<file path="src/rtl/anton_common.vh">
// ============================================================================
// anton_common.vh
// Shared default values for the anton block family.
// Provides:
//   BUFFER_END, RESET_DELAY                  - buffer / reset sequencing defaults
//   ANTON_NEOPIXEL_HIGH_THRESHOLD            - min high ticks for a '1' bit
//   ANTON_NEOPIXEL_MAX_HIGH                  - high ticks that flag an error
//   ANTON_NEOPIXEL_RESET_DETECT              - low ticks that end a frame
// Revision: 1.0 - initial release
// ============================================================================
`ifndef ANTON_COMMON_VH
`define ANTON_COMMON_VH

`define BUFFER_END                      1023
`define RESET_DELAY                     16

// NeoPixel receiver timing, in ticks of the 6.4 MHz sample clock
`define ANTON_NEOPIXEL_HIGH_THRESHOLD   4
`define ANTON_NEOPIXEL_MAX_HIGH         8
`define ANTON_NEOPIXEL_RESET_DETECT     320

`endif

</file>
<file path="src/rtl/anton_neopixel_rx_pkg.sv">
// ============================================================================
// anton_neopixel_rx_pkg
// Types and helpers shared by the NeoPixel receiver.
//   rxState_t  - receiver FSM state encoding
//   satInc13   - saturating increment for the 13-bit byte counter
// Revision: 1.0 - initial release
// ============================================================================
`default_nettype none

package anton_neopixel_rx_pkg;

    typedef enum logic [1:0] {
        WAIT_GAP = 2'd0,
        IDLE     = 2'd1,
        HIGH     = 2'd2,
        LOW      = 2'd3
    } rxState_t;

    localparam int BYTE_COUNT_W = 13;

    function automatic logic [BYTE_COUNT_W-1:0] satInc13(input logic [BYTE_COUNT_W-1:0] value);
        return (value == {BYTE_COUNT_W{1'b1}}) ? value : value + 1'b1;
    endfunction

endpackage

`default_nettype wire

</file>
<file path="src/rtl/anton_neopixel_rx_sync.sv">
// ============================================================================
// anton_neopixel_rx_sync
// Two-flop synchronizer bringing the asynchronous NeoPixel line into the
// sample clock domain.
// Ports:
//   clk6_4mhz  in   sample clock
//   reset      in   asynchronous active-high reset
//   asyncIn    in   raw asynchronous line
//   syncOut    out  synchronized line (second flop)
// Revision: 1.0 - initial release
// ============================================================================
`default_nettype none

module anton_neopixel_rx_sync (
    input  logic clk6_4mhz,
    input  logic reset,
    input  logic asyncIn,
    output logic syncOut
);

    logic r_meta;
    logic r_sync;

    always_ff @(posedge clk6_4mhz or posedge reset) begin
        if (reset) begin
            r_meta <= 1'b0;
            r_sync <= 1'b0;
        end else begin
            r_meta <= asyncIn;
            r_sync <= r_meta;
        end
    end

    assign syncOut = r_sync;

endmodule

`default_nettype wire

</file>
<file path="src/rtl/anton_neopixel_rx.sv">
// ============================================================================
// anton_neopixel_rx
// NeoPixel (WS2812-style) serial receiver. Decodes bits from high-pulse width,
// assembles MSB-first bytes, and detects the low reset gap that ends a frame.
// Ports:
//   clk6_4mhz  in   sample clock (6.4 MHz), rising edge
//   reset      in   asynchronous active-high reset
//   neoData    in   serial line, asynchronous
//   rxData     out  [7:0]  last completed byte
//   rxValid    out  one-cycle strobe, rxData updated
//   frameEnd   out  one-cycle strobe, reset gap seen after activity
//   rxError    out  one-cycle strobe, over-long high or partial byte at end
//   byteCount  out  [12:0] bytes in current/last frame, saturating
//   busy       out  high while inside a frame (HIGH/LOW states)
// Revision: 1.0 - initial release
// ============================================================================
`include "anton_common.vh"
`default_nettype none

module anton_neopixel_rx
    import anton_neopixel_rx_pkg::*;
#(
    parameter int HIGH_THRESHOLD = `ANTON_NEOPIXEL_HIGH_THRESHOLD,
    parameter int MAX_HIGH       = `ANTON_NEOPIXEL_MAX_HIGH,
    parameter int RESET_DETECT   = `ANTON_NEOPIXEL_RESET_DETECT
) (
    input  logic        clk6_4mhz,
    input  logic        reset,
    input  logic        neoData,
    output logic [7:0]  rxData,
    output logic        rxValid,
    output logic        frameEnd,
    output logic        rxError,
    output logic [12:0] byteCount,
    output logic        busy
);

    localparam int HIGH_W = $clog2(MAX_HIGH + 1);
    localparam int LOW_W  = $clog2(RESET_DETECT + 1);

    localparam logic [HIGH_W-1:0] c_highThreshold = HIGH_W'(HIGH_THRESHOLD);
    // Compare against limit-1: the sample that pushes the count to the limit
    // is the one that triggers the action.
    localparam logic [HIGH_W-1:0] c_maxHighM1     = HIGH_W'(MAX_HIGH - 1);
    localparam logic [LOW_W-1:0]  c_lowLimitM1    = LOW_W'(RESET_DETECT - 1);

    logic              neoSync;
    logic              r_neoPrev;
    rxState_t          r_state;
    logic [HIGH_W-1:0] r_highCount;
    logic [LOW_W-1:0]  r_lowCount;
    logic [2:0]        r_bitIndex;
    logic [6:0]        r_shift;

    logic              w_rise;
    logic              w_fall;
    logic              w_bit;
    logic [7:0]        w_shiftNext;

    anton_neopixel_rx_sync u_sync (
        .clk6_4mhz (clk6_4mhz),
        .reset     (reset),
        .asyncIn   (neoData),
        .syncOut   (neoSync)
    );

    always_ff @(posedge clk6_4mhz or posedge reset) begin
        if (reset) begin
            r_neoPrev <= 1'b0;
        end else begin
            r_neoPrev <= neoSync;
        end
    end

    assign w_rise      = neoSync & ~r_neoPrev;
    assign w_fall      = ~neoSync & r_neoPrev;
    assign w_bit       = (r_highCount >= c_highThreshold);
    assign w_shiftNext = {r_shift, w_bit};

    always_ff @(posedge clk6_4mhz or posedge reset) begin
        if (reset) begin
            r_state     <= WAIT_GAP;
            r_highCount <= '0;
            r_lowCount  <= '0;
            r_bitIndex  <= '0;
            r_shift     <= '0;
            rxData      <= '0;
            rxValid     <= 1'b0;
            frameEnd    <= 1'b0;
            rxError     <= 1'b0;
            byteCount   <= '0;
            busy        <= 1'b0;
        end else begin
            rxValid  <= 1'b0;
            frameEnd <= 1'b0;
            rxError  <= 1'b0;

            case (r_state)
                // Wait for a clean low gap before trusting the line again.
                WAIT_GAP: begin
                    if (neoSync) begin
                        r_lowCount <= '0;
                    end else if (r_lowCount == c_lowLimitM1) begin
                        r_lowCount <= '0;
                        r_state    <= IDLE;
                    end else begin
                        r_lowCount <= r_lowCount + 1'b1;
                    end
                end

                IDLE: begin
                    if (w_rise) begin
                        r_state     <= HIGH;
                        r_highCount <= HIGH_W'(1);
                        byteCount   <= '0;
                        r_bitIndex  <= '0;
                        r_shift     <= '0;
                        busy        <= 1'b1;
                    end
                end

                HIGH: begin
                    if (w_fall) begin
                        r_shift    <= w_shiftNext[6:0];
                        r_lowCount <= LOW_W'(1);
                        r_state    <= LOW;
                        if (r_bitIndex == 3'd7) begin
                            rxData     <= w_shiftNext;
                            rxValid    <= 1'b1;
                            byteCount  <= satInc13(byteCount);
                            r_bitIndex <= '0;
                        end else begin
                            r_bitIndex <= r_bitIndex + 1'b1;
                        end
                    end else if (r_highCount == c_maxHighM1) begin
                        // Line stuck high: abandon the frame and resync on a gap.
                        rxError     <= 1'b1;
                        r_state     <= WAIT_GAP;
                        r_lowCount  <= '0;
                        r_highCount <= '0;
                        r_bitIndex  <= '0;
                        r_shift     <= '0;
                        busy        <= 1'b0;
                    end else begin
                        r_highCount <= r_highCount + 1'b1;
                    end
                end

                LOW: begin
                    if (w_rise) begin
                        r_state     <= HIGH;
                        r_highCount <= HIGH_W'(1);
                    end else if (r_lowCount == c_lowLimitM1) begin
                        frameEnd   <= 1'b1;
                        rxError    <= (r_bitIndex != 3'd0);
                        r_bitIndex <= '0;
                        r_shift    <= '0;
                        r_lowCount <= '0;
                        r_state    <= IDLE;
                        busy       <= 1'b0;
                    end else begin
                        r_lowCount <= r_lowCount + 1'b1;
                    end
                end

                default: begin
                    r_state <= WAIT_GAP;
                end
            endcase
        end
    end

endmodule

`default_nettype wire

</file>
<file path="config.mk">
export PLATFORM = asap7
export DESIGN_NAME = anton_neopixel_rx
export DESIGN_NICKNAME = d
export VERILOG_FILES = /design/src/rtl/anton_neopixel_rx_pkg.sv /design/src/rtl/anton_neopixel_rx_sync.sv /design/src/rtl/anton_neopixel_rx.sv
export VERILOG_INCLUDE_DIRS = /design/src /design/src/rtl
export SDC_FILE = /design/constraint.sdc
export NUM_CORES = 1
export LEC_CHECK = 0
export BUFFER_PORTS_ARGS = -buffer_cell BUFx4_ASAP7_75t_R
export CORE_UTILIZATION = 55
export CORNER = WC
export CTS_BUF_LIST = BUFx2_ASAP7_75t_R BUFx4_ASAP7_75t_R BUFx8_ASAP7_75t_R
export CTS_CLUSTER_SIZE = 30
export DETAILED_ROUTE_END_ITERATION = 12
export GPL_TIMING_DRIVEN = 0
export PLACE_DENSITY = 0.76
export SYNTH_ARGS = -nofsm -noshare
export SYNTH_HDL_FRONTEND = slang
export SYNTH_SLANG_ARGS = --single-unit
</file>
<file path="constraint.sdc">
# times in ps, capacitances in fF
create_clock -name clk6_4mhz -period 558 [get_ports clk6_4mhz]
set_clock_uncertainty 20 [all_clocks]
set_input_delay 55.8 -clock clk6_4mhz [delete_from_list [all_inputs] [get_ports clk6_4mhz]]
set_output_delay 55.8 -clock clk6_4mhz [all_outputs]
set_load 2 [all_outputs]
</file>
==> results of run 1 <==
cell usage in the layout (no fill, tap or decap), types with 4 or more instances in the layout:
cell	instances
AND2x2	7
BUFx6f	4
OR4x1	4
AO32x1	11
INVx1	45
NAND2x1	15
OR2x2	5
AO221x1	5
BUFx3	6
TIEHIx1	53
AND4x1	5
OR3x1	20
OA21x2	24
NOR2x1	9
AND3x1	11
BUFx4	27
AO21x1	18
OAI22x1	6
BUFx2	22
OAI21x1	10
OA211x2	7
DFFASRHQNx1	53
worst max-delay path by stage:
stage	start	end	slack, ps
floorplan	r_highCount[0]	r_lowCount[4]	55
global placement	r_highCount[2]	r_lowCount[4]	32
detailed placement	r_highCount[0]	r_lowCount[4]	29
CTS	r_highCount[2]	r_lowCount[4]	19
global route	r_highCount[2]	r_lowCount[4]	3
finish	r_highCount[2]	r_lowCount[4]	15
power by group through the flow:
stage               Combinational, mW  Clock, mW  Sequential (mW)
global route                  0.00911     0.0438           0.0503
floorplan                     0.00631          0           0.0518
detailed placement            0.00799          0           0.0519
CTS                           0.00845     0.0415           0.0502
global placement              0.00733          0           0.0519
finish                        0.00855     0.0407           0.0502
cell type report:
type	count	area, um2	area share, %
flip-flops and latches	53	20.1	38.8
clock inverters	2	0.160	0.310
well taps	64	1.87	3.61
clock buffers	6	0.539	1.04
plain buffers	22	1.98	3.83
multi-input cells	179	19.2	37.2
tie cells	53	2.32	4.48
repair buffers	33	3.44	6.65
inverters	47	2.10	4.06
sequential cells by signal, summed over array words and instances, names as in the netlist:
signal / count
r_state: 2
r_highCount: 4
r_lowCount: 9
rxError: 1
rxData: 8
byteCount: 13
rxValid: 1
r_neoPrev: 1
u_sync.r_meta: 1
r_shift: 7
r_bitIndex: 3
frameEnd: 1
busy: 1
u_sync.syncOut: 1
through the flow:
stage                     hold slack, ps  instances  cell area [um2]
final                               20.2        459             51.7
after global routing                15.0        459             51.7
after CTS                           19.5        459             51.7
after detailed placement            48.5        446             50.7
after global placement              47.2        445             50.3
after floorplan                     16.9        354             45.7
per-layer routing:
metal | global-route usage [%] | part of all wire [%] | vias up
M7 | 0 | 0 | -
M6 | 0 | 0 | 0
M5 | 1.77 | 1.9 | 0
M4 | 1.91 | 8.1 | 23
M3 | 16.7 | 51 | 188
M2 | 18.5 | 38 | 1703
M1 | - | - | 1185
logic make-up (layout without fill, tap and decap cells):
family          Yosys count  after routing  share of synthesized area [%]
buf+inv                  69            110                           9.34
other cells               1             53                          0.101
simple gates             83             83                           17.7
flops                    53             53                           46.3
compound gates           96             96                           26.6
what timing repair did:
| action | 4_1_cts | 5_1_grt |
|---|---|---|
| endpoints found under the hold margin | 23 | 0 |
| resized for setup | 0 | 0 |
| hold buffers | 5 | 0 |
worst max-delay path: stages (launching register included):
cell	delay [ps]
DFFASRHQNx1	128
OR3x1	70
OA211x2	60
BUFx6f	33
AO21x1	34
BUFx6f	33
OR3x2	69
OA211x2	68
BUFx6f	27
==> results.tsv, run 1 <==
metric	value	unit
fin_crit_sh	97.3	%
cts-buffers-inserted	5	
first_pass_iters	4	
wl_per_cell	1.69	um
critical_path_peak_fanout	8	
ys_seq_area_share	46.3	%
max-vdd-ir-drop	0.831	mV
cp.arrival	612	ps
htreeDepth	2	
cts_tree	done	
syn_area	43.4	um2
cp-end-kind	register	
ys.flop_type	DFFASRHQNx1	
drive_above_1_share	29.9	%
tns	0	ps
start_util	56.7	%
p_leak	631	nW
clock-sinks	53	
routed_via_density	6.75	
syn_to_final_growth	19.1	%
yosysWarnings	1	
worst-r2r-setup-slack	15	ps
coreArea	76.5	um2
postLayoutCoreUtil	67.6	%
drv_cap	0	
place_ws	28.7	ps
tightestPinTransition	154	ps
antenna_cells	0	
finalHoldViolations	0	
first_iter_violations	65	
globalplace.congestion	0.547	
switchingPower	0.0335	mW
grt_pass1_wl	1280	um
min_path_type	input port to async pin	
m2Wirelength	298	um
rsz0062_at_grt	false	
dieArea	118	um2
slew_violations	0	
pwr-share-clk	40.9	%
synth.top_cell.area_share	46.3	%
grt-ovfl-total	0	
synth_area_leaders	DFFASRHQNx1, OA21x2, INVx1	
detail-route-antenna-nets	0	
regToRegEndpoint	r_lowCount[4]	
rr_worst_depth	8	
drc	0	
pwr-share-seq	50.5	%
io_pins	28	
p_sw_share	33.7	%
path_clk_slew	75	ps
track_usage	8.01	%
die-width	10.9	um
async_flop_share	100	%
ys_types	34	
avgSynthCellArea	0.144	um2
cts_max_path_buffers	2	
vias	3099	
grt_max_degree	32	
setup_viol	0	
r2r_start	r_highCount[2]	
syn_inst	302	
port_buffers	27	
crit_type	register to register	
routed-wl-m3	397	um
die_y	10.9	um
relSlewSlack	51.9	%
grt_pass1_vias	2812	
max_freq	1.84	GHz
status	finished, final reports clean	
layout_min_cycle_time	543	ps
fillers	433	
power.internal	0.0653	mW
dp_hpwl	576	um
synth.most_common_cell	DFFASRHQNx1	
fin_ws	15.0	ps
fin_total_pwr	0.0994	mW
worstSkewPairLatency	88	ps
synth_largest_area_cell	DFFASRHQNx1	
combinationalPowerShare	8.6	%
start_kind	register	
required	627	ps
wl	775	um
cts_root_buf	BUFx2	
wl_m4	63	um
yosys-top-cells-count	DFFASRHQNx1, INVx1, OA21x2	
p_per_area	1920	nW/um2
post-cts-setup-buffers	0	
yosys_register_bits	53	
nets	397	
num_rows	32	
No activity file was read; power rests on OpenSTA's default activity.
==> inputs of run 2 (changes only) <==
CELL_PAD_IN_SITES_DETAIL_PLACEMENT = 1   (was unset)
CELL_PAD_IN_SITES_GLOBAL_PLACEMENT = 1   (was unset)
CORE_UTILIZATION = 50   (was 55)
PLACE_DENSITY = unset   (was 0.76)
PLACE_DENSITY_LB_ADDON = 0.1   (was unset)
==> run 2 against run 1 <==
- worst setup slack better by 2.3 ps
- non-clock buffer count stayed put
- fmax is 0.43% higher
- cell area is 0.56% higher
- via count is 0.32% higher
- routed wire length is 5.0% higher
- first-iteration DRC count is 6.2% higher
- power is 0.26% higher
- core utilization is 6.6 points lower
- cell count is 0.87% higher
- combinational power hardly changed
- largest cell class unchanged
- highest routed layer unchanged
==> results.tsv, run 2 (same netlist as run 1, synthesis figures left out) <==
metric	value	unit
post-cts-setup-buffers	0	
stdcell_count	463	
fin_total_pwr	0.0997	mW
slowest_stage	DFFASRHQNx1	
dieArea	128	um2
routed_via_density	6.71	
wl	814	um
dpl.cell_count	450	
design_area	52.0	um2
tightestPinTransition	154	ps
htreeDepth	2	
cp_cell_sequence	OR5x1 > NOR3x1 > AO211x2 > BUFx3 > AO32x1 > OA21x2	
port_buffers	27	
cts_max_path_buffers	2	
die-width	11.3	um
worst-r2r-setup-slack	17	ps
first_pass_iters	3	
max-vdd-ir-drop	0.795	mV
worstSkewPairLatency	91	ps
crit_type	register to register	
wl_per_cell	1.76	um
track_usage	8.10	%
cts_tree	done	
cts_root_buf	BUFx2	
syn_to_final_growth	19.8	%
timing.hold.ws	20.7	ps
detail-route-antenna-nets	0	
top_regs	byteCount x13, r_lowCount x9, rxData x8	
relSlewSlack	51.9	%
path_clk_slew	82	ps
nets	397	
clock-sinks	53	
cp_num_buf_inv	1	
num_rows	34	
die_y	11.3	um
cp-end-kind	register	
io_pins	28	
placed_area	50.8	um2
first_iter_violations	69	
cts-buffers-inserted	5	
setup_viol	0	
grt-ovfl-total	0	
rsz0062_at_grt	false	
grt_pass1_wl	1340	um
finalHoldViolations	0	
max_freq	1.85	GHz
globalplace.congestion	0.538	
antenna_cells	0	
p_per_area	1920	nW/um2
crit_family	simple AND/OR/NAND/NOR gates	
p_leak	630	nW
start_util	50.9	%
required	604	ps
cp.arrival	587	ps
drc	0	
tns	0	ps
critical_path_peak_fanout	10	
coreArea	85.3	um2
layout_min_cycle_time	541	ps
grt_max_degree	29	
min_path_type	input port to register	
drv_cap	0	
largest_reg_flops	13	
fin_crit_sh	96.9	%
start_kind	register	
vias	3109	
critical_path.max_stage_delay	138	ps
status	finished, final reports clean	
slew_violations	0	
dp_hpwl	613	um
drive_above_1_share	29.9	%
grt_pass1_vias	2948	
largest-register	byteCount	
layout_common_cells	DFFASRHQNx1, TIEHIx1, INVx1	
ctsHoldBuffers	5	
cts_resized	0	
## run 2: tightest hold or removal path: cells and delay by family
family,cells,cell delay (ps)
buf+inv,4,115
## run 2: cell type report
type                            instances  area [um2]
Buffer                                 22        1.98
Multi-Input combinational cell        179        19.2
Sequential cell                        53        20.1
Tie cell                               53        2.32
Timing Repair Buffer                   33        3.44
Tap cell                               68        1.98
Clock buffer                            5       0.365
Inverter                               47        2.10
Fill cell                             644        33.2
Clock inverter                          3       0.510
## run 2: metal layers
layer | routed length, um | GRT usage [%] | up-vias
M3 | 412 | 16.7 | 121
M2 | 327 | 18.8 | 1789
M1 | - | - | 1185
M4 | 56 | 2.02 | 14
M7 | 0 | 0 | -
M6 | 0 | 0 | 0
M5 | 19 | 2.17 | 0
## run 2: worst paths after layout
kind                               startpoint              to  cells past startpoint
worst max register to register   byteCount[5]    byteCount[2]                      6
worst max-delay path             byteCount[5]    byteCount[2]                      6
min in group asynchronous               reset  u_sync.syncOut                      4
worst min register to register  u_sync.r_meta  u_sync.syncOut                      1
worst min-delay path                  neoData   u_sync.r_meta                      4
max in group asynchronous               reset   r_lowCount[6]                      5
## run 2: power breakdown
group          internal, mW  total, mW  switching, mW  leakage, nW
registers            0.0495     0.0502       0.000635         97.8
clock network        0.0106     0.0409         0.0304         9.79
logic               0.00238    0.00852        0.00562          523
total                0.0624     0.0997         0.0366          630
## run 2: stage by stage
step,worst slack (ps),util (%)
6_report,17.4,61.0
5_1_grt,4.09,61.0
4_1_cts,17.8,61.0
3_5_place_dp,29.7,59.6
3_3_place_gp,31.2,59.1
2_1_floorplan,54.6,-
==> inputs of run 3 (changes only) <==
CORE_UTILIZATION = 45   (was 50)
==> run 3 against run 2 <==
- non-clock buffer count unchanged
- flip-flop and latch count is the same
- cell count up 0.86%
- worst setup slack lost 0.23 ps
- sequential share of layout area shrank 0.097 points
- sequential power about the same
- die area increased by 9.1%
- register-to-register slack hardly changed
- first-iteration DRC count increased by 28%
- power grew 0.27%
- count of clock-buffer cells in the layout did not move
- via count barely moved
- critical endpoint is now r_lowCount[4]
- largest cell class unchanged
- largest power group unchanged
==> results.tsv, run 3 (same netlist as run 1, synthesis figures left out) <==
metric	value	unit
status	finished, final reports clean	
start_kind	register	
nets	397	
required	630	ps
largest-register	byteCount	
multi_input_area	19.2	um2
cp_num_cells	8	
worst-r2r-setup-slack	17	ps
top_regs	byteCount x13, r_lowCount x9, rxData x8	
p_leak	631	nW
p_per_area	1920	nW/um2
stdcell_count	467	
rr_worst_depth	8	
cts_root_buf	BUFx2	
largest_reg_flops	13	
detail-route-antenna-nets	0	
dp_hpwl	609	um
htreeDepth	2	
track_usage	7.38	%
first_pass_iters	4	
fillers	663	
coreArea	95.0	um2
critical_path.max_stage_delay	128	ps
globalplace.congestion	0.531	
first_iter_violations	88	
cts-buffers-inserted	5	
drc	0	
syn_to_final_growth	20.1	%
antenna_cells	0	
relSlewSlack	51.5	%
regArea	20.1	um2
whs_path_depth	4	
cp_common_cell	BUFx6f	
slowest_stage	DFFASRHQNx1	
wl_m4	56	um
tightestPinTransition	155	ps
fin_crit_sh	96.9	%
worstSkewPairLatency	91	ps
cts_tree	done	
port_buffers	27	
start_util	45.7	%
routed-wl-m3	408	um
rsz0062_at_grt	false	
cp-end-kind	register	
grt_max_degree	30	
crit_family	compound AO/OA/AOI/OAI gates	
grt_pass1_vias	2908	
hold_path_startpoint	neoData	
cp_cell_sequence	OR3x1 > OA211x2 > BUFx6f > AO21x1 > BUFx6f > OR3x2 > OA211x2 > BUFx6f	
drive_above_1_share	29.9	%
io_pins	28	
dieArea	140	um2
place_ws	32.1	ps
max_freq	1.85	GHz
vias	3110	
setup_viol	0	
wl	807	um
clock-sinks	53	
layout_common_cells	DFFASRHQNx1, TIEHIx1, INVx1	
layout_min_cycle_time	541	ps
cts_max_path_buffers	2	
postLayoutCoreUtil	54.9	%
grt_pass1_wl	1350	um
dpl.cell_count	454	
critical_path_peak_fanout	8	
max-vdd-ir-drop	0.871	mV
die_y	11.8	um
num_rows	36	
min_path_type	input port to register	
wl_per_cell	1.73	um
die-width	11.8	um
routed_via_density	6.66	
slew_violations	0	
cp.arrival	613	ps
whs_endpoint	u_sync.r_meta	
cp_num_buf_inv	3	
tns	0	ps
r2r_start	r_highCount[2]	
drv_cap	0	
grt-ovfl-total	0	
regToRegEndpoint	r_lowCount[4]	
post-cts-setup-buffers	0	
crit_type	register to register	
path_clk_slew	82	ps
fin_ws	17.1	ps
finalHoldViolations	0	
m2Wirelength	326	um
==> run 3: cell types whose count changed in the layout (fill, tap and decap cells not counted) <==
cell          delta
INVx4            -1
CKINVDCx6p67     +1
CKINVDCx5p33     -1
INVx3            +1
==> run 3: worst max path at each step <==
stage                         startpoint            end  slack, ps
after floorplan           r_highCount[0]  r_lowCount[4]         55
after global placement    r_highCount[2]  r_lowCount[4]         32
after detailed placement  r_highCount[2]  r_lowCount[4]         32
after CTS                 r_highCount[2]  r_lowCount[4]         19
after global routing        byteCount[5]   byteCount[2]          6
final                     r_highCount[2]  r_lowCount[4]         17
==> run 3: routing by layer <==
layer | share of wire, % | vias up | GRT usage [%]
M2 | 40 | 1787 | 17.1
M5 | 2.0 | 0 | 1.57
M1 | - | 1185 | -
M4 | 6.9 | 21 | 2.04
M6 | 0 | 0 | 0
M3 | 51 | 117 | 15.4
M7 | 0 | - | 0
==> run 3: what timing repair did <==
| action | 4_1_cts | 5_1_grt |
|---|---|---|
| hold endpoints to repair | 25 | 0 |
| resized for setup | 0 | 0 |
| hold buffers | 5 | 0 |
==> run 3: per-stage QoR <==
step	instance area [um2]	hold WS (ps)	power [mW]
after detailed placement	50.9	49.9	0.0599
final	52.2	18.8	0.0999
after global placement	50.5	48.6	0.0593
after floorplan	45.7	16.9	0.0581
after CTS	52.2	16.5	0.101
after global routing	52.2	12.3	0.104
==> run 3: power breakdown <==
group	internal [mW]	switching, mW
sequential	0.0495	0.000601
combinational	0.00237	0.00566
clock	0.0107	0.0305
==> run 3: cell type report <==
cell class | count | share of cell area [%]
Timing Repair Buffer | 33 | 6.60
Inverter | 47 | 4.03
Clock buffer | 5 | 0.699
Buffer | 22 | 3.80
Multi-Input combinational cell | 179 | 36.9
Sequential cell | 53 | 38.5
Tap cell | 72 | 4.03
Tie cell | 53 | 4.45
Clock inverter | 3 | 1.01
==> run 3: worst reg2reg max path, stage delays in order, from the launching register on <==
cell and delay (ps):
DFFASRHQNx1 128, OR3x1 68, OA211x2 58, BUFx6f 32, AO21x1 35, BUFx6f 33
OR3x2 70, OA211x2 70, BUFx6f 27
